`src/rtl/seq_param_alu.sv`:
```
// seq_param_alu: registered WIDTH-bit ALU with valid/ready handshakes and an iterative shift-add multiplier
module seq_param_alu #(
    parameter int WIDTH = 8
) (
    input  logic             clk,
    input  logic             reset,
    input  logic             in_valid,
    output logic             in_ready,
    input  logic [2:0]       op,
    input  logic [WIDTH-1:0] a,
    input  logic [WIDTH-1:0] b,
    output logic             out_valid,
    input  logic             out_ready,
    output logic [WIDTH-1:0] result,
    output logic [WIDTH-1:0] result_hi,
    output logic             flag_z,
    output logic             flag_n,
    output logic             flag_c,
    output logic             flag_v,
    output logic             busy
);
    localparam int CW = $clog2(WIDTH + 1);
    localparam logic [2:0] OP_NEGA = 3'b000, OP_NEGB = 3'b001, OP_ADD = 3'b010,
                           OP_AND = 3'b100, OP_OR = 3'b101, OP_MUL = 3'b110;

    typedef enum logic [1:0] {IDLE, BUSY, DONE} stateT;

    stateT              state;
    logic [WIDTH-1:0]   mcand, mplier, x, y, aluLo;
    logic [2*WIDTH-1:0] prod, prodNext;
    logic [CW-1:0]      cnt;
    logic [WIDTH:0]     sum, mulSum;
    logic               cin, isArith, overflow, accept;

    assign in_ready = (state == IDLE) || (state == DONE && out_ready);
    assign accept   = in_valid && in_ready;

    // One shared adder covers NEG_A, NEG_B, ADD and SUB
    always_comb begin
        x        = (op == OP_NEGB) ? '0 : (op == OP_NEGA) ? ~a : a;
        y        = (op == OP_NEGA) ? '0 : (op == OP_ADD) ? b : ~b;
        cin      = op != OP_ADD;
        sum      = {1'b0, x} + {1'b0, y} + (WIDTH + 1)'(cin);
        isArith  = ~op[2];
        overflow = (x[WIDTH-1] == y[WIDTH-1]) && (sum[WIDTH-1] != x[WIDTH-1]);
        aluLo    = isArith ? sum[WIDTH-1:0] : (op == OP_AND) ? (a & b) : (op == OP_OR) ? (a | b) : (a ^ b);
        mulSum   = {1'b0, prod[2*WIDTH-1:WIDTH]} + (mplier[0] ? {1'b0, mcand} : '0);
        prodNext = {mulSum, prod[WIDTH-1:1]};
    end

    always_ff @(posedge clk or posedge reset) begin
        if (reset) begin
            state     <= IDLE;
            out_valid <= 1'b0;
            busy      <= 1'b0;
            result    <= '0;
            result_hi <= '0;
            flag_z    <= 1'b0;
            flag_n    <= 1'b0;
            flag_c    <= 1'b0;
            flag_v    <= 1'b0;
            mcand     <= '0;
            mplier    <= '0;
            prod      <= '0;
            cnt       <= '0;
        end else if (state == BUSY) begin
            prod   <= prodNext;
            mplier <= mplier >> 1;
            cnt    <= cnt - 1'b1;
            if (cnt == CW'(1)) begin
                state     <= DONE;
                busy      <= 1'b0;
                out_valid <= 1'b1;
                result    <= prodNext[WIDTH-1:0];
                result_hi <= prodNext[2*WIDTH-1:WIDTH];
                flag_z    <= prodNext[WIDTH-1:0] == '0;
                flag_n    <= prodNext[WIDTH-1];
                flag_c    <= |prodNext[2*WIDTH-1:WIDTH];
                flag_v    <= 1'b0;
            end
        end else if (accept) begin
            if (op == OP_MUL) begin
                state     <= BUSY;
                busy      <= 1'b1;
                out_valid <= 1'b0;
                mcand     <= a;
                mplier    <= b;
                prod      <= '0;
                cnt       <= CW'(WIDTH);
            end else begin
                state     <= DONE;
                out_valid <= 1'b1;
                result    <= aluLo;
                result_hi <= '0;
                flag_z    <= aluLo == '0;
                flag_n    <= aluLo[WIDTH-1];
                flag_c    <= isArith & sum[WIDTH];
                flag_v    <= isArith & overflow;
            end
        end else if (state == DONE && out_ready) begin
            state     <= IDLE;
            out_valid <= 1'b0;
        end
    end
endmodule

```
`config.mk`:
```
export PLATFORM = ihp-sg13g2
export DESIGN_NAME = seq_param_alu
export DESIGN_NICKNAME = d
export VERILOG_FILES = /design/src/rtl/seq_param_alu.sv
export SDC_FILE = /design/constraint.sdc
export NUM_CORES = 1
export LEC_CHECK = 0
export ABC_CLOCK_PERIOD_IN_PS = 2500
export BUFFER_PORTS_ARGS = -buffer_cell sg13g2_buf_1
export CORE_ASPECT_RATIO = 1.2
export CORE_MARGIN = 35
export CORE_UTILIZATION = 50
export CTS_CLUSTER_DIAMETER = 150
export DETAILED_ROUTE_END_ITERATION = 10
export HOLD_SLACK_MARGIN = 0.02
export PLACE_DENSITY = 0.69
export SYNTH_ARGS = -nofsm -noshare
export SYNTH_HDL_FRONTEND = slang
export SYNTH_SLANG_ARGS = --single-unit
```
`constraint.sdc`:
```
create_clock -name clk -period 2.5 [get_ports clk]
set_input_delay 0.125 -clock clk [delete_from_list [all_inputs] [get_ports clk]]
set_output_delay 0.125 -clock clk [all_outputs]
set_load 0.005 [all_outputs]
```
======== Yosys cells after proc, flatten, opt, wreduce, memory -nomap -nowiden ========
Cells that the tools add are included.
storage, ports and cells
  register bits after elaboration ......... 60
  input port bits ......................... 23
  output and inout bits ................... 23
  logic and storage cells ................. 110
cells by class
  add/sub/neg operators ................... 4
  equal/unequal tests ..................... 13
  mux-type cells .......................... 54
  bitwise logic cells ..................... 9
  reductions and logical operators ........ 17
operators with widths
  kind                                                                     count
  8-bit two-way mux                                                        19
  16-bit two-way mux                                                       3
  1-bit two-way mux                                                        24
  8-bit by 8-bit adder with 9-bit output                                   2
  8-bit logical NOT                                                        2
  8-bit NOT                                                                2
  4-bit two-way mux                                                        3
  2-bit two-way mux                                                        5
  9-bit by 1-bit adder with 9-bit output                                   1
  3-bit equality test, second input constant                               3
  3-bit AND reduction                                                      3
  8-bit AND                                                                1
  8-bit bitwise OR                                                         1
  8-bit OR reduction                                                       1
  8-bit bitwise XOR                                                        1
  4-bit by 1-bit equality test with 1-bit output, second input constant    1
  2-bit AND reduction                                                      2
  2-bit nonzero test                                                       2
  4-bit by 1-bit subtractor with 4-bit output, second input constant       1
  3-bit by 1-bit equality test with 1-bit output, second input constant    1
  3-bit by 2-bit equality test with 1-bit output, second input constant    1
  1-bit logical AND                                                        3
  3-bit logical NOT                                                        1
  3-bit by 2-bit inequality test with 1-bit output, second input constant  1
  11 further kinds                                                         13

======== Logic depth before layout (Yosys ltp) ========
Gate-level depths: netlist (run 1).
  depth in word-level cells ............... 11
  mapped depth ............................ 14
  gate-level depth less buffers ........... 11

======== Worst setup path after synthesis (run 1) ========
No wires, ideal clock.
  path type ............................... input to register
  from .................................... input port op[2]
  to ...................................... register flag_z
  setup time .............................. 0.117 ns
  arrival ................................. 1.668 ns
  data required time ...................... 2.383 ns
  setup slack ............................. 0.715 ns
  cell stages on the path ................. 14
  path buffers ............................ 3
  cells stage by stage .................... buf_16 or2_2 buf_8 mux2_1 or3_1 a21o_2 a21oi_2 nand2b_1 buf_8 mux2_2 and3_1 and4_1 nor4_1 a21o_1
between the ends
  cells in the longest elaborated chain, start to end .. 10
  elaborated cells on any way between the ends .. 22
  classes of those cells .................. add/sub (2); eq/ne (7); mux (10); reduce/logical (3)
ends and longest elaborated chain
  what                                                                                 RTL line  text
  start: declaration                                                                   9         input logic [2:0] op,
  3-bit by 2-bit equality test with 1-bit output or 3-bit logical NOT (tied branches)  41, 40
  8-bit two-way mux (on tied branches) (2 in series)                                   41, 40
  8-bit by 8-bit adder with 9-bit output                                               43        sum = {1'b0, x} + {1'b0, y} + (WIDTH + 1)'(cin);
  9-bit by 1-bit adder with 9-bit output                                               43
  8-bit two-way mux                                                                    46        aluLo = isArith ? sum[WIDTH-1:0] : (op == OP_AND) ? (a & b) : (op == OP_OR) ? (a | b) : (a ^ b);
  8-bit logical NOT                                                                    95        flag_z <= aluLo == '0;
  1-bit two-way mux                                                                    82        if (op == OP_MUL) begin
  1-bit two-way mux                                                                    81        end else if (accept) begin
  1-bit two-way mux                                                                    66        end else if (state == BUSY) begin
  end signal: assignment                                                               58        flag_z <= 1'b0;
  end signal: assignment                                                               76        flag_z <= prodNext[WIDTH-1:0] == '0;
  end signal: assignment                                                               95
  end: declaration                                                                     16        output logic flag_z,
Several ways; a longest one is shown, not always the timed one. The select of a mux whose other input is x is not followed.
A chain may end at the register's enable or synchronous reset.

======== Final worst setup path (run 1) ========
Same ends and word-level chain as after synthesis.

==> results of run 1 <==
[metal layers]
layer   wire length (microns)  GRT usage [%]  up-vias
Metal2                  10500           16.2     2329
Metal1                      -              -     2545
Metal5                     17              0        -
Metal3                   8230           9.25      203
Metal4                    922          0.103        4
[final timing paths]
kind,startpoint,endpoint,slack [ps],depth (start not counted)
max reg2reg,mcand[2]$_DFFE_PP0P_,result_hi[6]$_DFFE_PP0P_,700,11
max,op[2],flag_z$_DFFE_PP0P_,440,13
min reg2reg,result[2]$_DFFE_PP0P_,result[2]$_DFFE_PP0P_,280,2
max in group asynchronous,reset,result_hi[4]$_DFFE_PP0P_,1770,4
min in group asynchronous,reset,busy$_DFFE_PP0P_,210,2
min,a[4],mcand[4]$_DFFE_PP0P_,100,3
[sequential cells by signal, indices dropped and copies added, names as in the netlist]
| name | flops |
|---|---|
| result | 8 |
| flag_v | 1 |
| mcand | 8 |
| flag_c | 1 |
| cnt | 4 |
| flag_z | 1 |
| out_valid | 1 |
| busy | 1 |
| state | 1 |
| prod | 15 |
| mplier | 8 |
| result_hi | 8 |
[cells in the mapped netlist (2+ instances only)]
cell type / n
nand2_1: 79
o21ai_1: 77
nor2_1: 59
dfrbpq_1: 57
a21oi_1: 55
buf_1: 34
inv_1: 34
a22oi_1: 24
nand3_1: 23
and2_1: 22
mux2_1: 18
nor3_1: 18
a221oi_1: 17
xnor2_1: 17
a21o_1: 16
nand2b_1: 14
buf_4: 12
nor4_1: 12
nor2b_1: 10
xor2_1: 10
buf_2: 9
nand4_1: 9
or2_1: 8
buf_8: 7
and3_1: 5
or3_1: 5
a21oi_2: 4
and4_1: 3
inv_2: 3
nand3b_1: 3
nor2_2: 3
buf_16: 2
mux2_2: 2
or2_2: 2
[worst reg2reg max path, delay by kind of cell (launching register included)]
family	cells	stage delay (ps)
XOR/XNOR	2	210
AND/OR/NAND/NOR	6	830
AO/OA/AOI/OAI	3	400
flip-flops	1	240
[cell type report]
cell class / instances / area [sq um]
clock buffers: 17 / 749
clock inverters: 7 / 38.1
fillers: 954 / 7180
inverters: 37 / 207
multi-input cells: 520 / 5160
repair buffers: 117 / 855
flip-flops and latches: 57 / 2790
[cell families (layout without fill, tap and decap cells)]
kind of cell,after synthesis,in the layout,synth area share (%)
XOR/XNOR,27,27,4.40
AND/OR/NAND/NOR,279,279,27.1
multiplexers,20,20,4.11
flip-flops,57,57,31.3
AO/OA/AOI/OAI,194,194,22.2
buffers and inverters,101,178,10.8
[per-stage QoR]
stage,hold WS (ps),setup WS [ps],utilization [%]
after floorplan,262,715,-
after global placement,270,294,53.1
after detailed placement,276,241,53.1
after CTS,97.4,550,57.7
after global routing,125,312,57.7
final,98.6,439,57.7
[power by group through the flow]
stage | Sequential (mW) | Clock [mW] | Combinational [mW]
after floorplan | 1.83 | 0 | 0.881
after global placement | 1.88 | 0 | 1.11
after detailed placement | 1.89 | 0 | 1.14
after CTS | 1.88 | 1.32 | 1.15
after global routing | 1.91 | 1.36 | 1.28
final | 1.88 | 1.30 | 1.15
==> summary.txt, run 1 <==
Status
  • Status: complete, but fails checks
  • Failing checks: fanout limit

Detailed routing
  • Routed length per instance: 26.1 microns
  • TritonRoute pass-1 iters: 4
  • DR iter-0 viols: a little over 300
  • Via count: approximately 5100
  • Via density: 6.73
  • Total length of routed wires: 19700 microns
  • ANT nets after route: 0
  • DRC violations left: 0

Timing
  • Fin crit share: 82.4%
  • Max-fanout violation count: 1
  • Slew margin rel.: 85.9%
  • Max-slew violations: 0
  • Hold Vio Cnt, Final: 0
  • Worst clock skew: 7.81 ps
  • Final setup TNS: 0 ps
  • RSZ-0062 raised after global routing: no
  • Setup violations, final: 0
  • Worst slew pin tran: 353 ps
  • Minimum clock period: roughly 2100 ps
  • Fmax achieved: 0.485 GHz

Critical path
  • Max stage delay on crit path: ~330 ps
  • Buf/Inv on CP: 3
  • CP max-delay cell: nor4_1
  • WP data arrival: 2230 ps
  • CP delay by family, top: compound AO/OA/AOI/OAI gates
  • Crit path cell chain: buf_1 -> buf_2 -> buf_1 -> nor4_1 -> a221oi_1 -> a21o_2 -> a21oi_2 -> nand2b_1 -> a221oi_1 -> a221oi_1 -> nor4_1 -> nor4_1 -> a21o_1
  • Crit path launch type: input pin
  • Worst setup EP type: flip-flop
  • Kind of critical path: in -> reg
  • Data required, critical path: 2670 ps
  • CP Max Fanout: 8

Power
  • Maximum VDD drop: 0.0148 V
  • Sw Pwr: 1.20 mW
  • Total power: 4.33 mW
  • PD cells: 442 mW/mm^2
  • Int Pwr: 3.13 mW
  • Comb pwr share: roughly a quarter
  • Clk pwr share: 30.1%
  • Switch share: approximately 28%
  • Seq pwr share: between 40% and 50%
  • Static Leak: 501 nW

Global routing
  • First-pass GRT wire length: 30800 microns
  • Grt ovf: 0
  • Overall Global Routing Usage: 6.22%
  • Vias in the first global route: 4764
  • Initial antenna violation count: 0
  • Largest net degree at the start of global routing: 17

Clocking
  • TritonCTS clock tree: built
  • Postcts setup bufs: 0
  • Worst-Skew Late Latency: 290 ps
  • Total CTS buffers: 17
  • Max Root-Sink Buffers: 2
  • Clock transition at the registers of the reported paths: 30 ps
  • Clock root cell: buf_8
  • Post-CTS sizing: 0
  • CTS Hold Buffers Added: 0
  • Sink Count: 57
  • # H-tree levels: 4

Yosys
  • Yosys top cell by area: dfrbpq_1
  • Synth Register Bits: 57
  • Top cell type's share of synthesized area: 31.3%
  • Synth Cell Area: 0.00892 sq mm
  • Warnings, synthesis: 1
  • Cell variety after synth: 39
  • Largest cells by area after synthesis: dfrbpq_1 (31%), o21ai_1 (7.8%), nand2_1 (6.4%)
  • Most used DFF post-synth: dfrbpq_1
  • Sequential area share after synthesis: 31.3%
  • Syn nets: 701
  • Synth Area per Inst: 13.2 sq um
  • Mapped Cells: a little under 700

Floorplan
  • Cell Rows: 37
  • Core ar.: 0.0170 sq mm
  • Die Width: 192 microns
  • IO Count: 46
  • Initial core utilization: 52.5%
  • Die area: 0.0415 sq mm
  • # Taps: 0
  • Die Span Y: roughly 220 microns

Final layout
  • Share of cells above drive strength 1: 5.03%
  • Nets: 773
  • Final cell count without fillers: 755
  • Syn-to-layout area delta: 9.91%
  • Final Cell Area: 0.00980 sq mm
  • Antenna diodes: 0
  • Most common cell after layout, fill and taps aside: buf_1
  • Most frequent cells in the layout: buf_1 (114), nand2_1 (79), o21ai_1 (77), nor2_1 (59), dfrbpq_1 (57)

Flow run
  • Max Cap Viol: 0

Placed design
  • Routability cong.: between 0.5 and 0.6
  • DP Wirelength: about 16000 microns
  • Port-buffer cells: 45
  • Post-DP Area: 0.00901 sq mm
  • Placed Cells incl. Taps: 731

Hold path
  • Hold Crit Class: in -> reg
No activity file was read; power rests on OpenSTA's default activity.
==> inputs of run 2 (changes only) <==
--- a/config.mk
+++ b/config.mk
@@ -5,7 +5,8 @@
 export SDC_FILE = /design/constraint.sdc
 export NUM_CORES = 1
 export LEC_CHECK = 0
-export ABC_CLOCK_PERIOD_IN_PS = 2500
+export ABC_AREA = 1
+export ABC_CLOCK_PERIOD_IN_PS = 2100
 export BUFFER_PORTS_ARGS = -buffer_cell sg13g2_buf_1
 export CORE_ASPECT_RATIO = 1.2
 export CORE_MARGIN = 35
@@ -13,7 +14,7 @@
 export CTS_CLUSTER_DIAMETER = 150
 export DETAILED_ROUTE_END_ITERATION = 10
 export HOLD_SLACK_MARGIN = 0.02
-export PLACE_DENSITY = 0.69
+export PLACE_DENSITY = 0.71
 export SYNTH_ARGS = -nofsm -noshare
 export SYNTH_HDL_FRONTEND = slang
 export SYNTH_SLANG_ARGS = --single-unit
==> constraint.sdc (replaced) <==
create_clock -name clk -period 2.1 [get_ports clk]
set_input_delay 0.105 -clock clk [delete_from_list [all_inputs] [get_ports clk]]
set_output_delay 0.105 -clock clk [all_outputs]
set_load 0.005 [all_outputs]
==> run 2 against run 1 <==
- the run still ends with fanout limit unresolved
- worst setup slack got worse by 200 ps
- non-clock buffer count decreased by 33
- cell count decreased by 23%
- largest cell class unchanged
- core utilization increased by 0.85 points
- synthesized cell count decreased by 27%
- routed wire length decreased by 32%
==> summary.txt, run 2 <==
Status
  • Status: complete, but fails checks
  • Failing checks: fanout limit

Clocking
  • Sink Count: 57
  • Post-CTS sizing: 0
  • Max Root-Sink Buffers: 2
  • Clock root cell: buf_4
  • TritonCTS clock tree: built
  • Total CTS buffers: 17
  • # H-tree levels: 4
  • Clock transition at the registers of the reported paths: 30 ps
  • Worst-Skew Late Latency: 330 ps
  • Postcts setup bufs: 0

Critical path
  • WP data arrival: around 2100 ps
  • Flop2flop setup slack: 240 ps
  • Kind of critical path: reg -> reg
  • Worst setup EP type: flip-flop
  • CP Max Fanout: 6
  • CP max-delay cell: dfrbpq_1
  • Max stage delay on crit path: 210 ps
  • Crit path cell chain: buf_1 -> a21oi_1 -> nor2b_1 -> nand2_1 -> nand2_1 -> nand2_1 -> nand2_2 -> inv_1 -> o21ai_1 -> nand2_2 -> nand2_2 -> inv_1 -> o21ai_1 -> inv_1 -> o21ai_1 -> nand2_1 -> inv_1 -> and3_1 -> a22oi_1
  • Crit path launch type: flip-flop
  • Data required, critical path: 2310 ps

Detailed routing
  • TritonRoute pass-1 iters: 4
  • ANT nets after route: 0
  • DR iter-0 viols: 190
  • Via count: between 3000 and 4000
  • DRC violations left: 0
  • Via density: 5.98
  • Total length of routed wires: 13300 microns
  • Routed length per instance: roughly 23 microns

Final layout
  • Filler cell count: 732
  • Multi-input gate area: 0.00314 sq mm
  • Max reg flops: 15
  • Syn-to-layout area delta: 12.9%
  • Most frequent cells in the layout: nand2_1 (84), buf_1 (77), inv_1 (70), o21ai_1 (62), a21oi_1 (61)
  • Final Cell Area: 0.00738 sq mm
  • Most common cell after layout, fill and taps aside: nand2_1
  • Sequential cell area: 0.00279 sq mm
  • Share of cells above drive strength 1: 8.10%
  • Largest Register: prod
  • Antenna diodes: 0
  • Util after Layout: 58.6%
  • Nets: 598

Placed design
  • DP Wirelength: 11000 microns
  • Port-buffer cells: 45
  • Post-DP Area: ~0.0069 sq mm
  • Routability cong.: 0.505

Yosys
  • Post-synth top cells: nand2_1 (84), inv_1 (63), o21ai_1 (62), a21oi_1 (61), dfrbpq_1 (57)
  • Mapped Cells: 492
  • Sequential area share after synthesis: around 43%
  • Synth Register Bits: between 50 and 60
  • Synth Cell Area: around 0.0065 sq mm
  • Cell variety after synth: 31
  • Synth Area per Inst: 13.3 sq um
  • Top cell type's share of synthesized area: 42.7%
  • Syn nets: 515
  • Largest cells by area after synthesis: dfrbpq_1 (43%), nand2_1 (9.3%), o21ai_1 (8.6%)
  • Warnings, synthesis: 1
  • Cell with the most instances after synthesis: nand2_1
  • Most used DFF post-synth: dfrbpq_1
  • Yosys top cell by area: dfrbpq_1

Timing
  • Minimum clock period: 1860 ps
  • Setup violations, final: 0
  • Worst slew pin tran: 290 ps
  • Worst clock skew: approximately 13 ps
  • Hold Vio Cnt, Final: 0
  • Final setup TNS: 0 ps
  • Max-slew violations: 0
  • RSZ-0062 raised after global routing: no
  • Slew margin rel.: about nine tenths
  • Fmax achieved: 0.537 GHz
  • Max-fanout violation count: 1
  • Fin crit share: 88.7%

Global routing
  • Overall Global Routing Usage: approximately 5.4%
  • Grt ovf: 0
  • Largest net degree at the start of global routing: 17
  • Vias in the first global route: between 3000 and 4000
  • Initial antenna violation count: 0
  • First-pass GRT wire length: 21400 microns

Floorplan
  • Die Span Y: 195 microns
  • IO Count: 46
  • Cell Rows: 32
  • Die area: between 0.03 and 0.04 sq mm
  • Initial core utilization: between 50% and 60%
  • Core ar.: 0.0126 sq mm
  • # Taps: 0
  • Die Width: 174 microns

Power
  • Int Pwr: around 3 mW
  • Total power: between 4 and 5 mW
  • Comb pwr share: 22.9%
  • Clk pwr share: 22.3%
  • PD cells: 544 mW/mm^2
  • Maximum VDD drop: 0.00380 V
  • Sw Pwr: 1.02 mW
  • Static Leak: ~360 nW
  • Switch share: 25.5%
  • Seq pwr share: approximately 55%

Flow run
  • Max Cap Viol: 0

Hold path
  • Hold Crit Class: in -> reg
run 2: layer usage:
metal,vias up,track usage (%),wire length [microns]
Metal1,1833,-,-
Metal2,1557,13.3,7020
Metal3,77,8.48,5690
Metal4,0,0.254,577
Metal5,-,0,0
run 2: worst paths after layout:
kind                                          startpoint  depth (start not counted)                       end
worst max-delay path               mplier[0]$_DFFE_PP0P_                         19        flag_c$_DFFE_PP0P_
min in group asynchronous                          reset                          2        cnt[0]$_DFFE_PP0P_
max in group asynchronous                          reset                          5      prod[14]$_DFFE_PP0P_
worst min register to register  result_hi[0]$_DFFE_PP0P_                          2  result_hi[0]$_DFFE_PP0P_
worst min-delay path                                a[7]                          3      mcand[7]$_DFFE_PP0P_
worst max register to register     mplier[0]$_DFFE_PP0P_                         19        flag_c$_DFFE_PP0P_
run 2: cells by family after synthesis:
kind of cell / Yosys count / synth area share, %
AOI/OAI and AO/OA: 139 / 20.0
buffers and inverters: 86 / 9.27
xor gates and xnor gates: 13 / 2.89
and+or+nand+nor: 197 / 25.1
DFF: 57 / 42.7
run 2: repair_timing:
action	CTS	global route
endpoints found under the hold margin	3	0
endpoints found under the setup margin	0	0
hold buffers	3	0
run 2: critical path, delay by kind of cell (launching register included):
kind	cells	cell delay [ps]
AOI/OAI and AO/OA	5	500
DFF	1	210
buffers and inverters	5	350
and+or+nand+nor	9	680
run 2: layout make-up:
type / instances / share of cell area [%]
clock inverter: 7 / 0.516
timing repair buffer: 84 / 8.73
clock buffer: 17 / 5.31
multi-input combinational: 349 / 42.5
inverter: 66 / 5.04
sequential: 57 / 37.9
run 2: power by group through the flow:
stage	registers [mW]	logic, mW	clock network [mW]
2_1_floorplan	2.17	0.661	0
3_3_place_gp	2.20	0.899	0
3_5_place_dp	2.21	0.931	0
4_1_cts	2.20	0.938	0.910
5_1_grt	2.23	1.05	0.956
6_report	2.20	0.921	0.893
run 2: through the flow:
step	cells	setup slack [ps]	hold WS [ps]
after floorplan	492	434	217
after global placement	553	268	276
after detailed placement	553	177	280
after CTS	580	245	29.8
after global routing	580	63.2	22.2
final	580	238	40.0
==> inputs of run 3 (changes only) <==
--- a/config.mk
+++ b/config.mk
@@ -15,6 +15,9 @@
 export DETAILED_ROUTE_END_ITERATION = 10
 export HOLD_SLACK_MARGIN = 0.02
 export PLACE_DENSITY = 0.71
+export REMOVE_ABC_BUFFERS = 1
+export SETUP_SLACK_MARGIN = 0.4
+export SLEW_MARGIN = 30
 export SYNTH_ARGS = -nofsm -noshare
 export SYNTH_HDL_FRONTEND = slang
 export SYNTH_SLANG_ARGS = --single-unit
==> run 3 against run 2 <==
- critical endpoint unchanged
- register-to-register slack improved by 70 ps
- via count increased by 5.2%
- the run still ends with fanout limit unresolved
- sequential share of layout area decreased by 1.2 points
- highest routed layer unchanged
- critical path type unchanged
- worst setup slack improved by 68 ps
- combinational power increased by 7.9%
- clock skew decreased by 5.3 ps
- global-route usage increased by 0.14 points
- fmax increased by 3.8%
==> summary.txt, run 3 (synthesis results as in run 2) <==
Detailed routing
  • Via density: 6.02
  • Via count: about 3600
  • DR iter-0 viols: 202
  • TritonRoute pass-1 iters: 4
  • Metal2 wire length: 7500 microns
  • Wire length on Metal4: 871 microns
  • ANT nets after route: 0
  • Total length of routed wires: 14000 microns
  • Routed length per instance: 23.1 microns
  • DRC violations left: 0
  • Routed wl Metal3: 5610 microns

Critical path
  • Max stage delay on crit path: 220 ps
  • Crit path launch type: flip-flop
  • Data required, critical path: 2310 ps
  • CP delay by family, top: simple AND/OR/NAND/NOR gates
  • CP max-delay cell: dfrbpq_2
  • WP data arrival: 2000 ps
  • Worst setup EP type: flip-flop
  • R2R depth: 18
  • Crit path depth: 18
  • Kind of critical path: reg -> reg
  • Buf/Inv on CP: 4
  • CP most frequent cell: nand2_2
  • Crit path cell chain: nand3_1 -> o21ai_1 -> nand2_2 -> nand2_2 -> nand2_2 -> nand2_2 -> inv_2 -> o21ai_1 -> nand2_2 -> nand2_2 -> inv_2 -> o21ai_1 -> inv_2 -> buf_1 -> nand2_1 -> nand3_1 -> and3_1 -> a22oi_1
  • CP Max Fanout: 5

Floorplan
  • # Taps: 0
  • Die Width: 174 microns
  • Initial core utilization: 51.9%
  • IO Count: 46
  • Core ar.: 0.0126 sq mm
  • Die area: 0.0340 sq mm
  • Die Span Y: 195 microns
  • Cell Rows: 32

Final layout
  • Nets: about 620
  • Max reg flops: 15
  • Syn-to-layout area delta: 16.7%
  • Largest Register: prod
  • Final Cell Area: 0.00763 sq mm
  • Share of cells above drive strength 1: a little over a tenth
  • Most common cell after layout, fill and taps aside: buf_1
  • Filler cell count: 677
  • Final cell count without fillers: 606
  • Antenna diodes: 0
  • Util after Layout: about three fifths
  • Most frequent cells in the layout: buf_1 (100), nand2_1 (80), inv_1 (66), o21ai_1 (62), a21oi_1 (59)

Global routing
  • Largest net degree at the start of global routing: 17
  • Initial antenna violation count: 0
  • Overall Global Routing Usage: 5.52%
  • Grt ovf: 0
  • First-pass GRT wire length: ~22000 microns
  • Vias in the first global route: 3384

Timing
  • Worst clock skew: slightly below 8 ps
  • Hold slack: 44.2 ps
  • Fin crit share: 85.4%
  • Final setup TNS: 0 ps
  • Max-slew violations: 0
  • Slew margin rel.: 89.5%
  • Hold Vio Cnt, Final: 0
  • Worst slew pin tran: about 260 ps
  • Minimum clock period: 1790 ps
  • Fmax achieved: around 0.56 GHz
  • Setup ws final: 306 ps
  • Max-fanout violation count: 1
  • Setup violations, final: 0
  • RSZ-0062 raised after global routing: yes

Clocking
  • Sink Count: 57
  • Max Root-Sink Buffers: 2
  • # H-tree levels: 4
  • Clock root cell: buf_4
  • Total CTS buffers: 17
  • TritonCTS clock tree: built
  • Clock transition at the registers of the reported paths: 30 ps
  • Worst-Skew Late Latency: ~330 ps

Power
  • Total power: 4.10 mW
  • Maximum VDD drop: around 0.0058 V
  • PD cells: around 540 mW/mm^2
  • Static Leak: 351 nW

Placed design
  • Worst slack, placed: 137 ps
  • Post-DP Area: between 0.006 and 0.007 sq mm
  • DP Wirelength: 11100 microns
  • Routability cong.: 0.507
  • Placed Cells incl. Taps: approximately 550
  • Port-buffer cells: 45

Status
  • Status: complete, but fails checks
  • Failing checks: fanout limit

Hold path
  • Hold Crit Class: in -> reg
  • Hold Crit Depth: 3

Flow run
  • Max Cap Viol: 0
==> run 3: cell count changes in the layout (fill, tap and decap cells not counted), sizes merged <==
cell and change:
buf +26
==> run 3: what timing repair did <==
action	CTS	global route
setup buffers	19	9
hold buffers	3	0
setup endpoints to repair	5	12
gates resized for setup	9	12
hold endpoints to repair	3	0
pin swaps	6	13
==> run 3: area by class of cell <==
type,count,area (sq um),area share [%]
flip-flops and latches,57,2800,36.7
inverters,66,379,4.97
repair buffers,110,853,11.2
clock buffers,17,392,5.14
multi-input cells,349,3170,41.6
clock inverters,7,38.1,0.499
==> run 3: report_power, final <==
group / total, mW / internal [mW] / switching, mW
logic: 0.994 / 0.411 / 0.584
registers: 2.20 / 2.04 / 0.161
clock network: 0.908 / 0.583 / 0.324
==> run 3: tightest hold or removal path, cell delays in order <==
cell	delay, ps
buf_1	90
inv_1	80
a21oi_1	60
==> run 3: worst paths after layout <==
| path | from | to | slack [ps] |
|---|---|---|---|
| worst max-delay path | mplier[0]$_DFFE_PP0P_ | flag_c$_DFFE_PP0P_ | 310 |
| worst min-delay path | a[7] | mcand[7]$_DFFE_PP0P_ | 40 |
| worst max register to register | mplier[0]$_DFFE_PP0P_ | flag_c$_DFFE_PP0P_ | 310 |
| worst min register to register | result_hi[0]$_DFFE_PP0P_ | result_hi[0]$_DFFE_PP0P_ | 290 |
| max in group asynchronous | reset | state[0]$_DFFE_PP0P_ | 1410 |
| min in group asynchronous | reset | flag_c$_DFFE_PP0P_ | 150 |
==> run 3: layer usage <==
layer,track usage (%),share of wire [%]
Metal4,0.355,6.2
Metal5,0,0
Metal2,14.2,54
Metal3,8.15,40
